## config.mk

```make
export PLATFORM = ihp-sg13g2
export DESIGN_NAME = mode_counter
export DESIGN_NICKNAME = d
export VERILOG_FILES = /design/src/rtl/counter_pkg.sv /design/src/rtl/mode_counter_next.sv /design/src/rtl/mode_counter.sv
export SDC_FILE = /design/constraint.sdc
export NUM_CORES = 1
export LEC_CHECK = 0
export ABC_AREA = 1
export BUFFER_PORTS_ARGS = -buffer_cell sg13g2_buf_2
export CELL_PAD_IN_SITES_DETAIL_PLACEMENT = 2
export CELL_PAD_IN_SITES_GLOBAL_PLACEMENT = 2
export CORE_ASPECT_RATIO = 1.2
export CORE_UTILIZATION = 36
export CTS_BUF_LIST = sg13g2_buf_4 sg13g2_buf_8
export CTS_CLUSTER_DIAMETER = 50
export DETAILED_ROUTE_END_ITERATION = 8
export PLACE_DENSITY = 0.86
export SETUP_SLACK_MARGIN = 0.5
export SLEW_MARGIN = 20
export SYNTH_ARGS = -nofsm -noshare
export SYNTH_HDL_FRONTEND = slang
export SYNTH_SLANG_ARGS = --single-unit
```

## constraint.sdc

```tcl
create_clock -name clk -period 6.2 [get_ports clk]
set_input_delay 0.31 -clock clk [delete_from_list [all_inputs] [get_ports clk]]
set_output_delay 0.31 -clock clk [all_outputs]
set_load 0.1 [all_outputs]
```

## src/rtl/counter_pkg.sv

```systemverilog
// -----------------------------------------------------------------------------
// counter_pkg
// Shared definitions for the counter family.
//   DIR_UP / DIR_DOWN    : values of the dir input.
//   MODE_WRAP / MODE_SAT : values of the sat input.
//   clamp_to_max()       : limits a value to a terminal count. Operands are
//                          carried at CNT_MAX_W bits so one function serves
//                          every counter width up to that size.
// -----------------------------------------------------------------------------
package counter_pkg;

  localparam logic DIR_UP    = 1'b1;
  localparam logic DIR_DOWN  = 1'b0;
  localparam logic MODE_WRAP = 1'b0;
  localparam logic MODE_SAT  = 1'b1;

  // Widest counter the shared helper supports.
  localparam int unsigned CNT_MAX_W = 64;

  function automatic logic [CNT_MAX_W-1:0] clamp_to_max(
    input logic [CNT_MAX_W-1:0] value,
    input logic [CNT_MAX_W-1:0] max
  );
    return (value > max) ? max : value;
  endfunction

endpackage : counter_pkg

```

## src/rtl/mode_counter_next.sv

```systemverilog
// -----------------------------------------------------------------------------
// mode_counter_next
// Combinational step logic for mode_counter: the count that one enabled step
// produces, and whether that step crosses a boundary.
//   count        in  current count
//   dir          in  1 = up, 0 = down
//   sat          in  1 = saturate at boundary, 0 = wrap modulo MAX_VAL+1
//   next_count   out count after one enabled step
//   boundary_hit out step was taken at MAX_VAL (up) or 0 (down)
// -----------------------------------------------------------------------------
module mode_counter_next
  import counter_pkg::*;
#(
  parameter int unsigned       WIDTH   = 32,
  parameter logic [WIDTH-1:0]  MAX_VAL = {WIDTH{1'b1}}
) (
  input  logic [WIDTH-1:0] count,
  input  logic             dir,
  input  logic             sat,
  output logic [WIDTH-1:0] next_count,
  output logic             boundary_hit
);

  logic at_top;
  logic at_bottom;

  // Boundaries are compared explicitly against MAX_VAL and 0, so a modulus
  // smaller than 2^WIDTH wraps correctly and +1 / -1 never overflow.
  assign at_top    = (count == MAX_VAL);
  assign at_bottom = (count == '0);

  // NOTE: every output gets a default first, so no path leaves it unassigned
  // and no latch is inferred.
  always_comb begin
    next_count   = count;
    boundary_hit = 1'b0;
    if (dir == DIR_UP) begin
      if (at_top) begin
        boundary_hit = 1'b1;
        next_count   = (sat == MODE_SAT) ? count : '0;
      end else begin
        next_count = count + WIDTH'(1);
      end
    end else begin
      if (at_bottom) begin
        boundary_hit = 1'b1;
        next_count   = (sat == MODE_SAT) ? count : MAX_VAL;
      end else begin
        next_count = count - WIDTH'(1);
      end
    end
  end

endmodule : mode_counter_next

```

## src/rtl/mode_counter.sv

```systemverilog
// -----------------------------------------------------------------------------
// mode_counter
// Up/down counter with programmable terminal count, runtime wrap/saturate,
// parallel load (clamped to MAX_VAL) and clear-to-preset.
// Priority per edge: clr > load > en; otherwise the count holds.
//   clk, rst_n      clock, asynchronous active-low reset
//   en, dir, sat    step enable, direction (1 = up), saturate mode
//   clr             synchronous clear to CLR_VAL
//   load, load_val  synchronous parallel load
//   count           registered count
//   at_max, at_min  combinational count == MAX_VAL / count == 0
//   ovf             registered pulse the cycle after a boundary step
// Build option MODE_COUNTER_STICKY_OVF_EN adds:
//   ovf_ack    in  clears ovf_sticky (a coincident ovf event wins)
//   ovf_sticky out latched ovf, also cleared by clr
// -----------------------------------------------------------------------------
module mode_counter
  import counter_pkg::*;
#(
  parameter int unsigned      WIDTH   = 32,
  parameter logic [WIDTH-1:0] MAX_VAL = {WIDTH{1'b1}},
  parameter logic [WIDTH-1:0] CLR_VAL = WIDTH'(1)
) (
  input  logic             clk,
  input  logic             rst_n,
  input  logic             en,
  input  logic             dir,
  input  logic             sat,
  input  logic             clr,
  input  logic             load,
  input  logic [WIDTH-1:0] load_val,
`ifdef MODE_COUNTER_STICKY_OVF_EN
  input  logic             ovf_ack,
  output logic             ovf_sticky,
`endif
  output logic [WIDTH-1:0] count,
  output logic             at_max,
  output logic             at_min,
  output logic             ovf
);

  // Parameter sanity, caught at elaboration.
  if (WIDTH < 1 || WIDTH > CNT_MAX_W) begin : g_bad_width
    $error("mode_counter: WIDTH must be 1..%0d", CNT_MAX_W);
  end
  if (MAX_VAL == '0) begin : g_bad_max
    $error("mode_counter: MAX_VAL must be at least 1");
  end
  if (CLR_VAL > MAX_VAL) begin : g_bad_clr
    $error("mode_counter: CLR_VAL must not exceed MAX_VAL");
  end

  logic [WIDTH-1:0] count_q, count_d;
  logic             ovf_q, ovf_d;
  logic [WIDTH-1:0] step_count;
  logic             step_boundary;

  mode_counter_next #(
    .WIDTH   (WIDTH),
    .MAX_VAL (MAX_VAL)
  ) u_next (
    .count        (count_q),
    .dir          (dir),
    .sat          (sat),
    .next_count   (step_count),
    .boundary_hit (step_boundary)
  );

  always_comb begin
    count_d = count_q;
    ovf_d   = 1'b0;
    if (clr) begin
      count_d = CLR_VAL;
    end else if (load) begin
      count_d = WIDTH'(clamp_to_max(CNT_MAX_W'(load_val), CNT_MAX_W'(MAX_VAL)));
    end else if (en) begin
      count_d = step_count;
      ovf_d   = step_boundary;
    end
  end

  // NOTE: state registers use non-blocking assignments so every flop samples
  // the pre-edge values, independent of block evaluation order.
  always_ff @(posedge clk or negedge rst_n) begin
    if (!rst_n) begin
      count_q <= '0;
      ovf_q   <= 1'b0;
    end else begin
      count_q <= count_d;
      ovf_q   <= ovf_d;
    end
  end

  assign count  = count_q;
  assign ovf    = ovf_q;
  assign at_max = (count_q == MAX_VAL);
  assign at_min = (count_q == '0);

`ifdef MODE_COUNTER_STICKY_OVF_EN
  logic sticky_q, sticky_d;

  // A new ovf event takes precedence over a same-cycle acknowledge.
  // clr forces ovf_d low, so clr always clears the sticky bit.
  always_comb begin
    sticky_d = ovf_d | (sticky_q & ~ovf_ack & ~clr);
  end

  always_ff @(posedge clk or negedge rst_n) begin
    if (!rst_n) begin
      sticky_q <= 1'b0;
    end else begin
      sticky_q <= sticky_d;
    end
  end

  assign ovf_sticky = sticky_q;
`endif

endmodule : mode_counter

```

Word-level counts from Yosys, hierarchy flattened
Cells that the tools add are included.

$add $sub $neg: 2. Eq/ne operators: 3. Muxes and demuxes: 14. Reductions and logical operators: 3.

Operator list (count): two-way mux 32 bit (8); adder 32 x 1 -> 32 bit (second input constant) (1); == test 32 bit (second input constant) (1); logical NOT 32 bit (1); subtractor 32 x 1 -> 32 bit (second input constant) (1); != test 5 bit (second input constant) (2); two-way mux 1 bit (6); AND reduction 3 bit (1); nonzero test 3 bit (1).

Register bits: 33. Bits of input ports: 39. Output and inout bits: 35. Logic and storage cells: 24.

Logic depth before layout (Yosys ltp)
Gate-level depths: netlist of the first run.

Depth after elaboration: 6. Mapped depth: 19. Mapped depth without buffers: 17.

Cells and area by module
Synthesis of the first run repeated with hierarchy kept, for this count alone.

Cells, all modules: 597. Area, all modules: 6390.2 µm².

By module, submodules not included: mode_counter (times used 1, cells an instance 312, area an instance 3783.0 µm², sequential area each 1616.6 µm²); mode_counter_next (times used 1, cells an instance 285, area an instance 2607.3 µm², sequential area each 0.0 µm²).

Worst setup path after synthesis of the first run
OpenSTA, ideal clock, no wires.

Kind: register to output. Start point: register count_q[8], in the netlist count[8]. End point: output at_max. Data arrival time: 3.172 ns. Data required time: 5.890 ns. Setup slack: 2.718 ns. Cell stages (with the launch flop): 16. Buffers on the path: 1. Path through: dfrbpq_1 -> buf_4 -> nand3_1 -> nor2_1 -> nand3_1 -> nor3_1 -> inv_1 -> nor2_1 -> nand3_1 -> nor2_1 -> inv_1 -> nor2_1 -> nand4_1 -> nor2_1 -> nand4_1 -> nor4_1.

Cells in the longest elaborated chain, start to end: 1.

Ends and longest elaborated chain: start: declaration (line mode_counter.sv:53) `logic [WIDTH-1:0] count_q, count_d;`; start signal: assignment (line mode_counter.sv:89) `count_q <= count_d;`; == test 32 bit (line mode_counter.sv:96) `assign at_max = (count_q == MAX_VAL);`; end: declaration (line mode_counter.sv:37) `output logic at_max,`.

Every way passes these cells.

Worst setup path in the final report of the first run
Start point: register count_q[4], in the netlist count[4]. End point: register count_q[25], in the netlist count[25].

Cells in the longest elaborated chain, start to end: 6. Elaborated cells between the ends (all ways): 13. Those cells by class: add/sub (2); eq/ne (3); mux (6); reduce/logical (2).

Ends and longest elaborated chain: subtractor 32 x 1 -> 32 bit, or another cell as far along (line mode_counter_next.sv:49) `next_count = count - WIDTH'(1);`; two-way mux 32 bit (on tied branches) (line mode_counter_next.sv:45, mode_counter_next.sv:38); two-way mux 32 bit (line mode_counter_next.sv:37) `if (dir == DIR_UP) begin`; two-way mux 32 bit (line mode_counter.sv:76) `end else if (en) begin`; two-way mux 32 bit (line mode_counter.sv:74) `end else if (load) begin`; two-way mux 32 bit (line mode_counter.sv:72) `if (clr) begin`.

Parallel ways exist; a longest one is shown, timed or not. The select of a mux whose other input is x is not followed. A chain may end at the register's enable or synchronous reset.

==> flow_summary.yaml, run 1 <==
status:
  run_status: "complete, no violations"
route:
  drc: 0
  drtAntennaViolNets: 0
  via_per_inst: 6.16
  wl_per_cell_um: 28.5
  drtIter0Drc: 265
  wl_um: 15600
  vias: 3367
  first_pass_iters: 4
global_routing:
  antenna_found_initial: 0
  grt-ovfl-total: 0
  grt_pass1_wl_um: 24300
  first_global_vias: 3473
  grt_max_degree: 9
  grtUsageTotal_pct: 8.75
power_and_ir_drop:
  power.total_w: 0.000618
  ir_drop_v: 0.00125
  power.density_nw_per_um2: 100
  p_leak_nw: 545
synthesis:
  syn_nets: 494
  synth_area_um2: 5400
  synth-warning-count: 1
  avgSynthCellArea_um2: 11.9
  synth-main-ff-cell: "dfrbpq_1"
  ys_types: 27
  synth_seq_area_share_pct: 29.9
  postSynthCellCount: 455
  ys_seq_elements: 33
place:
  gp_congestion: 0.518
  place_hpwl_um: 12700
  placed_cell_area_um2: 5980
  port_buffers: 73
die:
  core-area_um2: 14700
  fp.dieH_um: 169
  start_util_pct: 36.7
  n_tap_cell: 0
  io_pins: 74
  dieWidth_um: 147
  die-area_um2: 24800
  rows: 35
final_layout:
  final_nets: 581
  postLayoutCellArea_um2: 6150
  area_growth_pct: 13.9
  drive_gt1_share_pct: 28.0
  nFillCells: 1088
  fin_util_pct: 41.8
  n_antenna_cell: 0
clocking:
  clock_sinks: 33
  htreeDepth: 3
  clock-root-buffer: "buf_4"
  clock_latency_ps: 240
  cts_made_buffers: 9
  cts_tree: "done"
  clk_pin_slew_ps: 50
  postCtsSetupBuffers: 0
  cts_resized: 0
  cts_buffer_depth: 2
  cts_hold_buf: 0
setup_path:
  required_ps: 6310
  cp.arrival_ps: 3160
  worstPathMaxFanout: 8
  startpoint_type: "flip-flop"
  critical_path_class: "flip-flop to flip-flop"
  cp-end-kind: "flip-flop"
sta:
  period_share_pct: 49.1
  worst_slew_pin_slew_ps: 426
  drv_fanout: 0
  skew_ps: 5.32
  relSlewSlack_pct: 83.0
  hold_viol_final: 0
  rsz0062_at_grt: "no"
  hold_ws_ps: 279
  setup_tns_ps: 0
  slew_viol_final: 0
  fin_crit_ps: 3040
  report.final.setup_viol: 0
  fmax_ghz: 0.329
run:
  drv_cap: 0
hold_path:
  hold_class: "input pin to flip-flop"
## cell usage in the layout, fill, tap and decap left out, drive strengths merged
master	n
nor2b	1
a221oi	1
and4	1
nand2b	4
inv	65
a22oi	2
mux2	1
xor2	2
o21ai	54
and2	1
dfrbpq	33
nand3b	2
nor3	17
xnor2	7
nor2	43
nand4	9
nor4	2
nand3	53
buf	112
nand2	101
a21oi	36
## metal layers
metal	share of wire [%]	routed length, um	track usage, %	vias up
Metal5	0	0	0	-
Metal4	3.1	480	0	0
Metal3	40	6210	12.1	68
Metal2	57	8890	24.4	1598
Metal1	-	-	-	1701
## area by class of cell
cell class	instances	area, um^2	share of cell area (%)
clock buffers	9	131	2.12
repair buffers	103	880	14.3
clock inverters	7	38.1	0.619
inverters	58	316	5.13
flip-flops and latches	33	1620	26.3
multi-input cells	337	3170	51.5
## final timing paths
kind | startpoint | endpoint | slack [ps] | cells after the start
min | en | ovf | 280 | 2
min in group asynchronous | rst_n | count[6] | 300 | 1
max reg2reg | count[4] | count[25] | 3160 | 18
max | count[4] | count[25] | 3160 | 18
min reg2reg | count[3] | count[3] | 350 | 2
max in group asynchronous | rst_n | count[25] | 5300 | 3
## metrics by stage
| step | cells | setup WS [ps] |
|---|---|---|
| 6_report | 547 | 3160 |
| 3_3_place_gp | 531 | 3320 |
| 3_5_place_dp | 531 | 3150 |
| 5_1_grt | 547 | 2830 |
| 2_1_floorplan | 455 | 2720 |
| 4_1_cts | 547 | 3130 |
## registers in the layout, indices dropped and copies added (netlist names)
register / count
count: 32
ovf: 1
## report_power, final
part / internal [W] / total (W) / switching (W)
Clock: 0.0000567 / 0.000120 / 0.0000631
Sequential: 0.000309 / 0.000328 / 0.0000191
Combinational: 0.0000433 / 0.000170 / 0.000126
## Yosys cell counts, types with 2 or more instances
| cell | count | share of area, % |
|---|---|---|
| buf_4 | 2 | 0.54 |
| dfrbpq_1 | 33 | 30 |
| buf_1 | 16 | 2.1 |
| nor3_2 | 5 | 1.5 |
| a21oi_1 | 36 | 6.0 |
| nor3_1 | 12 | 2.0 |
| nor2_1 | 40 | 5.4 |
| nand2_2 | 63 | 13 |
| nand3b_1 | 2 | 0.47 |
| inv_1 | 58 | 5.8 |
| nand4_1 | 9 | 1.8 |
| nand2_1 | 38 | 5.1 |
| a22oi_1 | 2 | 0.40 |
| nand2b_1 | 4 | 0.67 |
| xnor2_1 | 7 | 1.9 |
| buf_8 | 5 | 2.2 |
| nand3_1 | 53 | 8.9 |
| nor2_2 | 3 | 0.60 |
| xor2_1 | 2 | 0.54 |
| nor4_1 | 2 | 0.40 |
| buf_2 | 4 | 0.67 |
| o21ai_1 | 54 | 9.1 |
## kinds of logic (layout without fill, tap and decap cells)
family,Yosys count,count (layout),synth area share (%)
and+or+nand+nor,234,234,40.2
AOI/OAI and AO/OA,93,93,15.8
buffers and inverters,85,177,11.4
DFF,33,33,29.9
xor gates and xnor gates,9,9,2.42
muxes,1,1,0.336
## worst max-delay path, stage by stage, from the launching register on
cell and delay [ps]:
dfrbpq_1 250, inv_1 100, nand3_1 150, nor2_2 120, nand3_1 180, nor3_2 180, nand3_1 220, nor3_2 190
nand4_1 230, nor3_2 160, nand3_1 180, nand2_2 70, nand3_1 110, nand2_2 50, buf_1 160, buf_1 210
buf_1 180, nand3_1 110, nand2_2 60
(Power assumes the default switching activity.)
==> run 2: changes to the inputs <==
CORE_UTILIZATION = 34   (was 36)
PLACE_DENSITY = 0.82   (was 0.86)
clock period = 2.98 ns   (was 6.2 ns; I/O delays follow)
==> run 2 against run 1 <==
  * Clock-buffer cell count did not move
  * Largest cell class unchanged
  * Highest routed layer unchanged
  * Register-to-register slack lost 2700 ps
  * Global-route usage is 0.41 points lower
  * Clock power is 110% higher
  * Worst hold slack lost 140 ps
  * Die area rose by 4.6%
  * Via count rose by 4.0%
  * Sequential power is 110% higher
==> flow_summary.yaml, run 2 (same netlist as run 1, synthesis figures left out) <==
status:
  run_status: "complete, no violations"
clocking:
  cts_made_buffers: 9
  cts_buffer_depth: 2
  htreeDepth: 3
  clock_latency_ps: 240
  clock_sinks: 33
  cts_hold_buf: 0
  cts_tree: "done"
  clock-root-buffer: "buf_4"
  clk_pin_slew_ps: 50
setup_path:
  reg2regPathDepth: 17
  critical_path_class: "flip-flop to flip-flop"
  required_ps: 3100
  cp.arrival_ps: 2600
  cp-end-kind: "flip-flop"
  startpoint_type: "flip-flop"
  reg2reg_slack_ps: 500
  r2r-end: "count[18]"
  worstPathMaxFanout: 8
  rr_startpoint: "count[0]"
sta:
  relSlewSlack_pct: 84.7
  skew_ps: 6.18
  slew_viol_final: 0
  period_share_pct: 83.1
  fin_crit_ps: 2480
  worst_slew_pin_slew_ps: 383
  drv_fanout: 0
  report.final.setup_viol: 0
  fmax_ghz: 0.404
  hold_viol_final: 0
  setup_tns_ps: 0
  finalWorstSetupSlack_ps: 502
  rsz0062_at_grt: "no"
route:
  drtAntennaViolNets: 0
  via_per_inst: 6.02
  vias: 3502
  wl_um: 16900
  wl_per_cell_um: 29.1
  first_pass_iters: 4
  drtIter0Drc: 223
  drc: 0
die:
  io_pins: 74
  rows: 36
  n_tap_cell: 0
  core-area_um2: 15600
  die-area_um2: 26000
  dieWidth_um: 150
  start_util_pct: 34.6
  fp.dieH_um: 173
hold_path:
  holdPathEnd: "ovf"
  hold_class: "input pin to flip-flop"
  holdCritStartpoint: "en"
  hold_depth: 2
final_layout:
  drive_gt1_share_pct: 32.1
  final_nets: 616
  postLayoutCellArea_um2: 6540
  most-common-layout-cells: "buf_2, inv_1, nand2_2"
  area_growth_pct: 21.1
  final_common_cell: "buf_2"
  largest_reg_flops: 32
  n_antenna_cell: 0
place:
  post-place-ws_ps: 294
  placed_cell_area_um2: 6080
  gp_congestion: 0.499
  port_buffers: 73
  place_hpwl_um: 12800
global_routing:
  grt-ovfl-total: 0
  grt_pass1_wl_um: 24400
  grtUsageTotal_pct: 8.33
  grt_max_degree: 9
  first_global_vias: 3477
  antenna_found_initial: 0
power_and_ir_drop:
  ir_drop_v: 0.00312
  power.density_nw_per_um2: 200
  power.total_w: 0.00131
  p_leak_nw: 575
run:
  drv_cap: 0
## run 2: changes by cell type in the layout (fill, tap and decap cells not counted), sizes merged
| cell | previous run | this run |
|---|---|---|
| buf | 112 | 147 |
## run 2: area by class of cell
cell class | count | area [um^2]
repair buffers | 138 | 1200
multi-input cells | 337 | 3210
clock inverters | 7 | 38.1
flip-flops and latches | 33 | 1640
clock buffers | 9 | 131
fillers | 1160 | 9070
inverters | 58 | 316
## run 2: worst max-delay path, stage by stage, from the launching register on
cell and delay [ps]:
dfrbpq_2 220, nor2_2 70, nand3b_1 140, nor2_2 90, nand3_1 130, nor3_2 130
nand3_1 140, nor3_2 180, nand4_1 220, nor3_2 180, nand3_1 140, nand2_2 70
nand3_1 130, nand2_2 100, buf_1 100, buf_2 140, nand3_1 130, nand2_2 50
## run 2: timing repair
item | in CTS | in global routing
gates resized for setup | 3 | 15
endpoints found under the setup margin | 31 | 32
setup buffers | 8 | 21
pin swaps | 4 | 18
## run 2: power breakdown
group	internal (W)	switching [W]	total, W
clock network	0.000118	0.000132	0.000251
logic	0.0000986	0.000270	0.000369
registers	0.000649	0.0000411	0.000690
## run 2: worst max-delay path by stage
stage / start / to / slack, ps / cells past startpoint
4_1_cts: count[8] / at_max / 510 / 16
5_1_grt: count[2] / count[18] / 340 / 17
6_report: count[0] / count[18] / 500 / 17
2_1_floorplan: count[8] / at_max / 490 / 15
3_3_place_gp: count[1] / count[8] / 500 / 17
3_5_place_dp: count[1] / count[0] / 290 / 17
## run 2: per-layer routing
layer	global-route usage [%]	up-vias	share of wire (%)	wire length [um]
Metal2	22.4	1674	58	9820
Metal3	11.8	60	39	6660
Metal5	0	-	0	0
Metal1	-	1768	-	-
Metal4	0	0	2.6	432
## run 2: stage by stage
step / cells / util (%) / hold slack, ps
2_1_floorplan: 455 / - / 243
6_report: 582 / 41.9 / 137
3_5_place_dp: 537 / 39.0 / 331
3_3_place_gp: 537 / 39.0 / 326
5_1_grt: 582 / 41.9 / 106
4_1_cts: 561 / 40.6 / 123
==> run 3: changes to the inputs <==
clock period = 2.46 ns   (was 2.98 ns; I/O delays follow)
==> run 3 against run 2 <==
  * The run now ends with setup timing unresolved
  * Clock-buffer cell count did not move
  * Clock power grew 23%
  * Clock skew grew 2.9 ps
  * Global-route usage grew 2.5 points
  * Die area stayed put
  * Largest cell class unchanged
  * Highest routed layer unchanged
==> flow_summary.yaml, run 3 (same netlist as run 1, synthesis figures left out) <==
global_routing:
  grt_max_degree: 9
  grt_use_metal3_pct: 13.1
  grt-ovfl-total: 0
  gr-usage-metal2_pct: 30.8
  antenna_found_initial: 0
  metal4_usage_pct: 1.15
  grtUsageTotal_pct: 10.8
  grt_pass1_wl_um: 31100
  first_global_vias: 4013
  grt-busiest-layer: "Metal2"
final_layout:
  most-common-layout-cells: "buf_1, buf_2, nand2_2"
  n_antenna_cell: 0
  final-seq-area_um2: 1640
  postLayoutCellArea_um2: 7430
  final_nets: 692
  final_common_cell: "buf_1"
  nFillCells: 1117
  largest_reg_flops: 32
  fin_util_pct: 47.6
  area_growth_pct: 37.5
  multiInputGateArea_um2: 3260
  drive_gt1_share_pct: 32.4
  layout.cells.non_filler: 658
power_and_ir_drop:
  seqPwrFrac_pct: 50.2
  p_sw_w: 0.000586
  p_leak_nw: 535
  internal_power_w: 0.00108
  swShare_pct: 35.2
  pwr-share-clk_pct: 18.6
  p_comb_share_pct: 31.2
  power.density_nw_per_um2: 224
  ir_drop_v: 0.00413
sta:
  slew_viol_final: 0
  report.final.setup_viol: 35
  fin_crit_ps: 2680
  hold_ws_ps: 102
  hold_viol_final: 0
  finalWorstSetupSlack_ps: -221
  rsz0062_at_grt: "yes"
  worst_slew_pin_slew_ps: 354
  period_share_pct: 109
  relSlewSlack_pct: 85.9
  skew_ps: 9.06
  fmax_ghz: 0.373
  drv_fanout: 0
setup_path:
  cp_num_cells: 19
  reg2regPathDepth: 19
  critical_path_class: "flip-flop to flip-flop"
  required_ps: 2590
  critical_path.max_stage_delay_ps: 260
  startpoint_type: "flip-flop"
  cp_cell_sequence: "buf_1 > nor2_2 > nand3_1 > nor2_2 > nand3_1 > nor3_2 > nand3_1 > nor3_2 > nand4_1 > nor3_2 > nand3_1 > nand2_2 > nand3_1 > nand2_2 > nand2_2 > buf_8 > buf_8 > nand2_2 > nand2_2"
  worstPathMaxFanout: 5
  crit_slowest_cell: "nand4_1"
  path_buf_inv: 3
  cp-end-kind: "flip-flop"
  cp.arrival_ps: 2810
  critPathTopFamily: "simple AND/OR/NAND/NOR gates"
die:
  die-area_um2: 26000
  rows: 36
  core-area_um2: 15600
  start_util_pct: 34.6
  n_tap_cell: 0
  fp.dieH_um: 173
  io_pins: 74
  dieWidth_um: 150
place:
  place_hpwl_um: 13100
  placed_cells: 541
  gp_congestion: 0.515
  placed_cell_area_um2: 6150
  port_buffers: 73
clocking:
  clk_pin_slew_ps: 50
  clock-root-buffer: "buf_4"
  cts_hold_buf: 0
  cts_tree: "done"
  htreeDepth: 3
  clock_sinks: 33
  cts_buffer_depth: 2
  clock_latency_ps: 250
  cts_made_buffers: 9
route:
  drtAntennaViolNets: 0
  wl_per_cell_um: 34.9
  drtIter0Drc: 301
  vias: 4211
  via_per_inst: 6.40
  drc: 0
  wl_um: 23000
  first_pass_iters: 5
hold_path:
  hold_depth: 2
  hold_class: "input pin to flip-flop"
status:
  run_status: "complete, but fails checks"
  violations: "setup timing"
run:
  drv_cap: 0
run 3: cell count changes in the layout (fill, tap and decap cells not counted), moves of 2 or more:
cell	before	now
a21oi_1	36	34
a21oi_2	0	2
buf_1	53	117
buf_16	0	4
buf_2	80	82
buf_4	12	9
buf_8	2	11
inv_1	65	61
inv_2	0	3
nand2_1	38	32
nand2_2	63	69
run 3: worst paths after layout:
check	to	slack [ps]	start
worst max-delay path	count[1]	-220	count[6]
worst min-delay path	ovf	100	en
worst max register to register	count[1]	-220	count[6]
worst min register to register	count[12]	340	count[12]
max in group asynchronous	count[30]	1680	rst_n
min in group asynchronous	count[22]	130	rst_n
run 3: through the flow:
step / setup slack (ps) / setup TNS (ps) / total power, W
6_report: -221 / -6380 / 0.00166
5_1_grt: -379 / -11950 / 0.00173
4_1_cts: 188 / 0 / 0.00161
3_5_place_dp: -112 / -2080 / 0.00128
3_3_place_gp: 2.77 / 0 / 0.00127
2_1_floorplan: -3.60 / -3.60 / 0.00116
run 3: cell type report:
| class | count | share of cell area [%] |
|---|---|---|
| Clock buffer | 9 | 1.76 |
| Inverter | 58 | 4.40 |
| Clock inverter | 7 | 0.513 |
| Multi-Input combinational cell | 337 | 43.8 |
| Timing Repair Buffer | 214 | 27.4 |
| Sequential cell | 33 | 22.1 |
run 3: power groups by stage:
stage	Combinational [W]	Sequential (W)	Clock, W
5_1_grt	0.000549	0.000840	0.000340
3_3_place_gp	0.000427	0.000842	0
4_1_cts	0.000469	0.000832	0.000307
2_1_floorplan	0.000180	0.000979	0
6_report	0.000519	0.000835	0.000309
3_5_place_dp	0.000438	0.000844	0
run 3: worst reg2reg max path: stages (launching register included):
cell and delay (ps):
dfrbpq_2 210, buf_1 90, nor2_2 80, nand3_1 180, nor2_2 90, nand3_1 140
nor3_2 110, nand3_1 170, nor3_2 140, nand4_1 260, nor3_2 180, nand3_1 160
nand2_2 80, nand3_1 140, nand2_2 110, nand2_2 130, buf_8 140, buf_8 90
nand2_2 30, nand2_2 60
run 3: repair_timing:
action / in CTS / in global routing
gates resized for setup: 29 / 26
setup buffers: 74 / 27
pin swaps: 24 / 32
endpoints found under the setup margin: 35 / 35
run 3: per-layer routing:
layer | wire (um) | vias up | share of wire [%]
Metal5 | 0 | - | 0
Metal2 | 13200 | 2063 | 57
Metal4 | 1810 | 0 | 7.9
Metal3 | 8000 | 233 | 35
Metal1 | - | 1915 | -
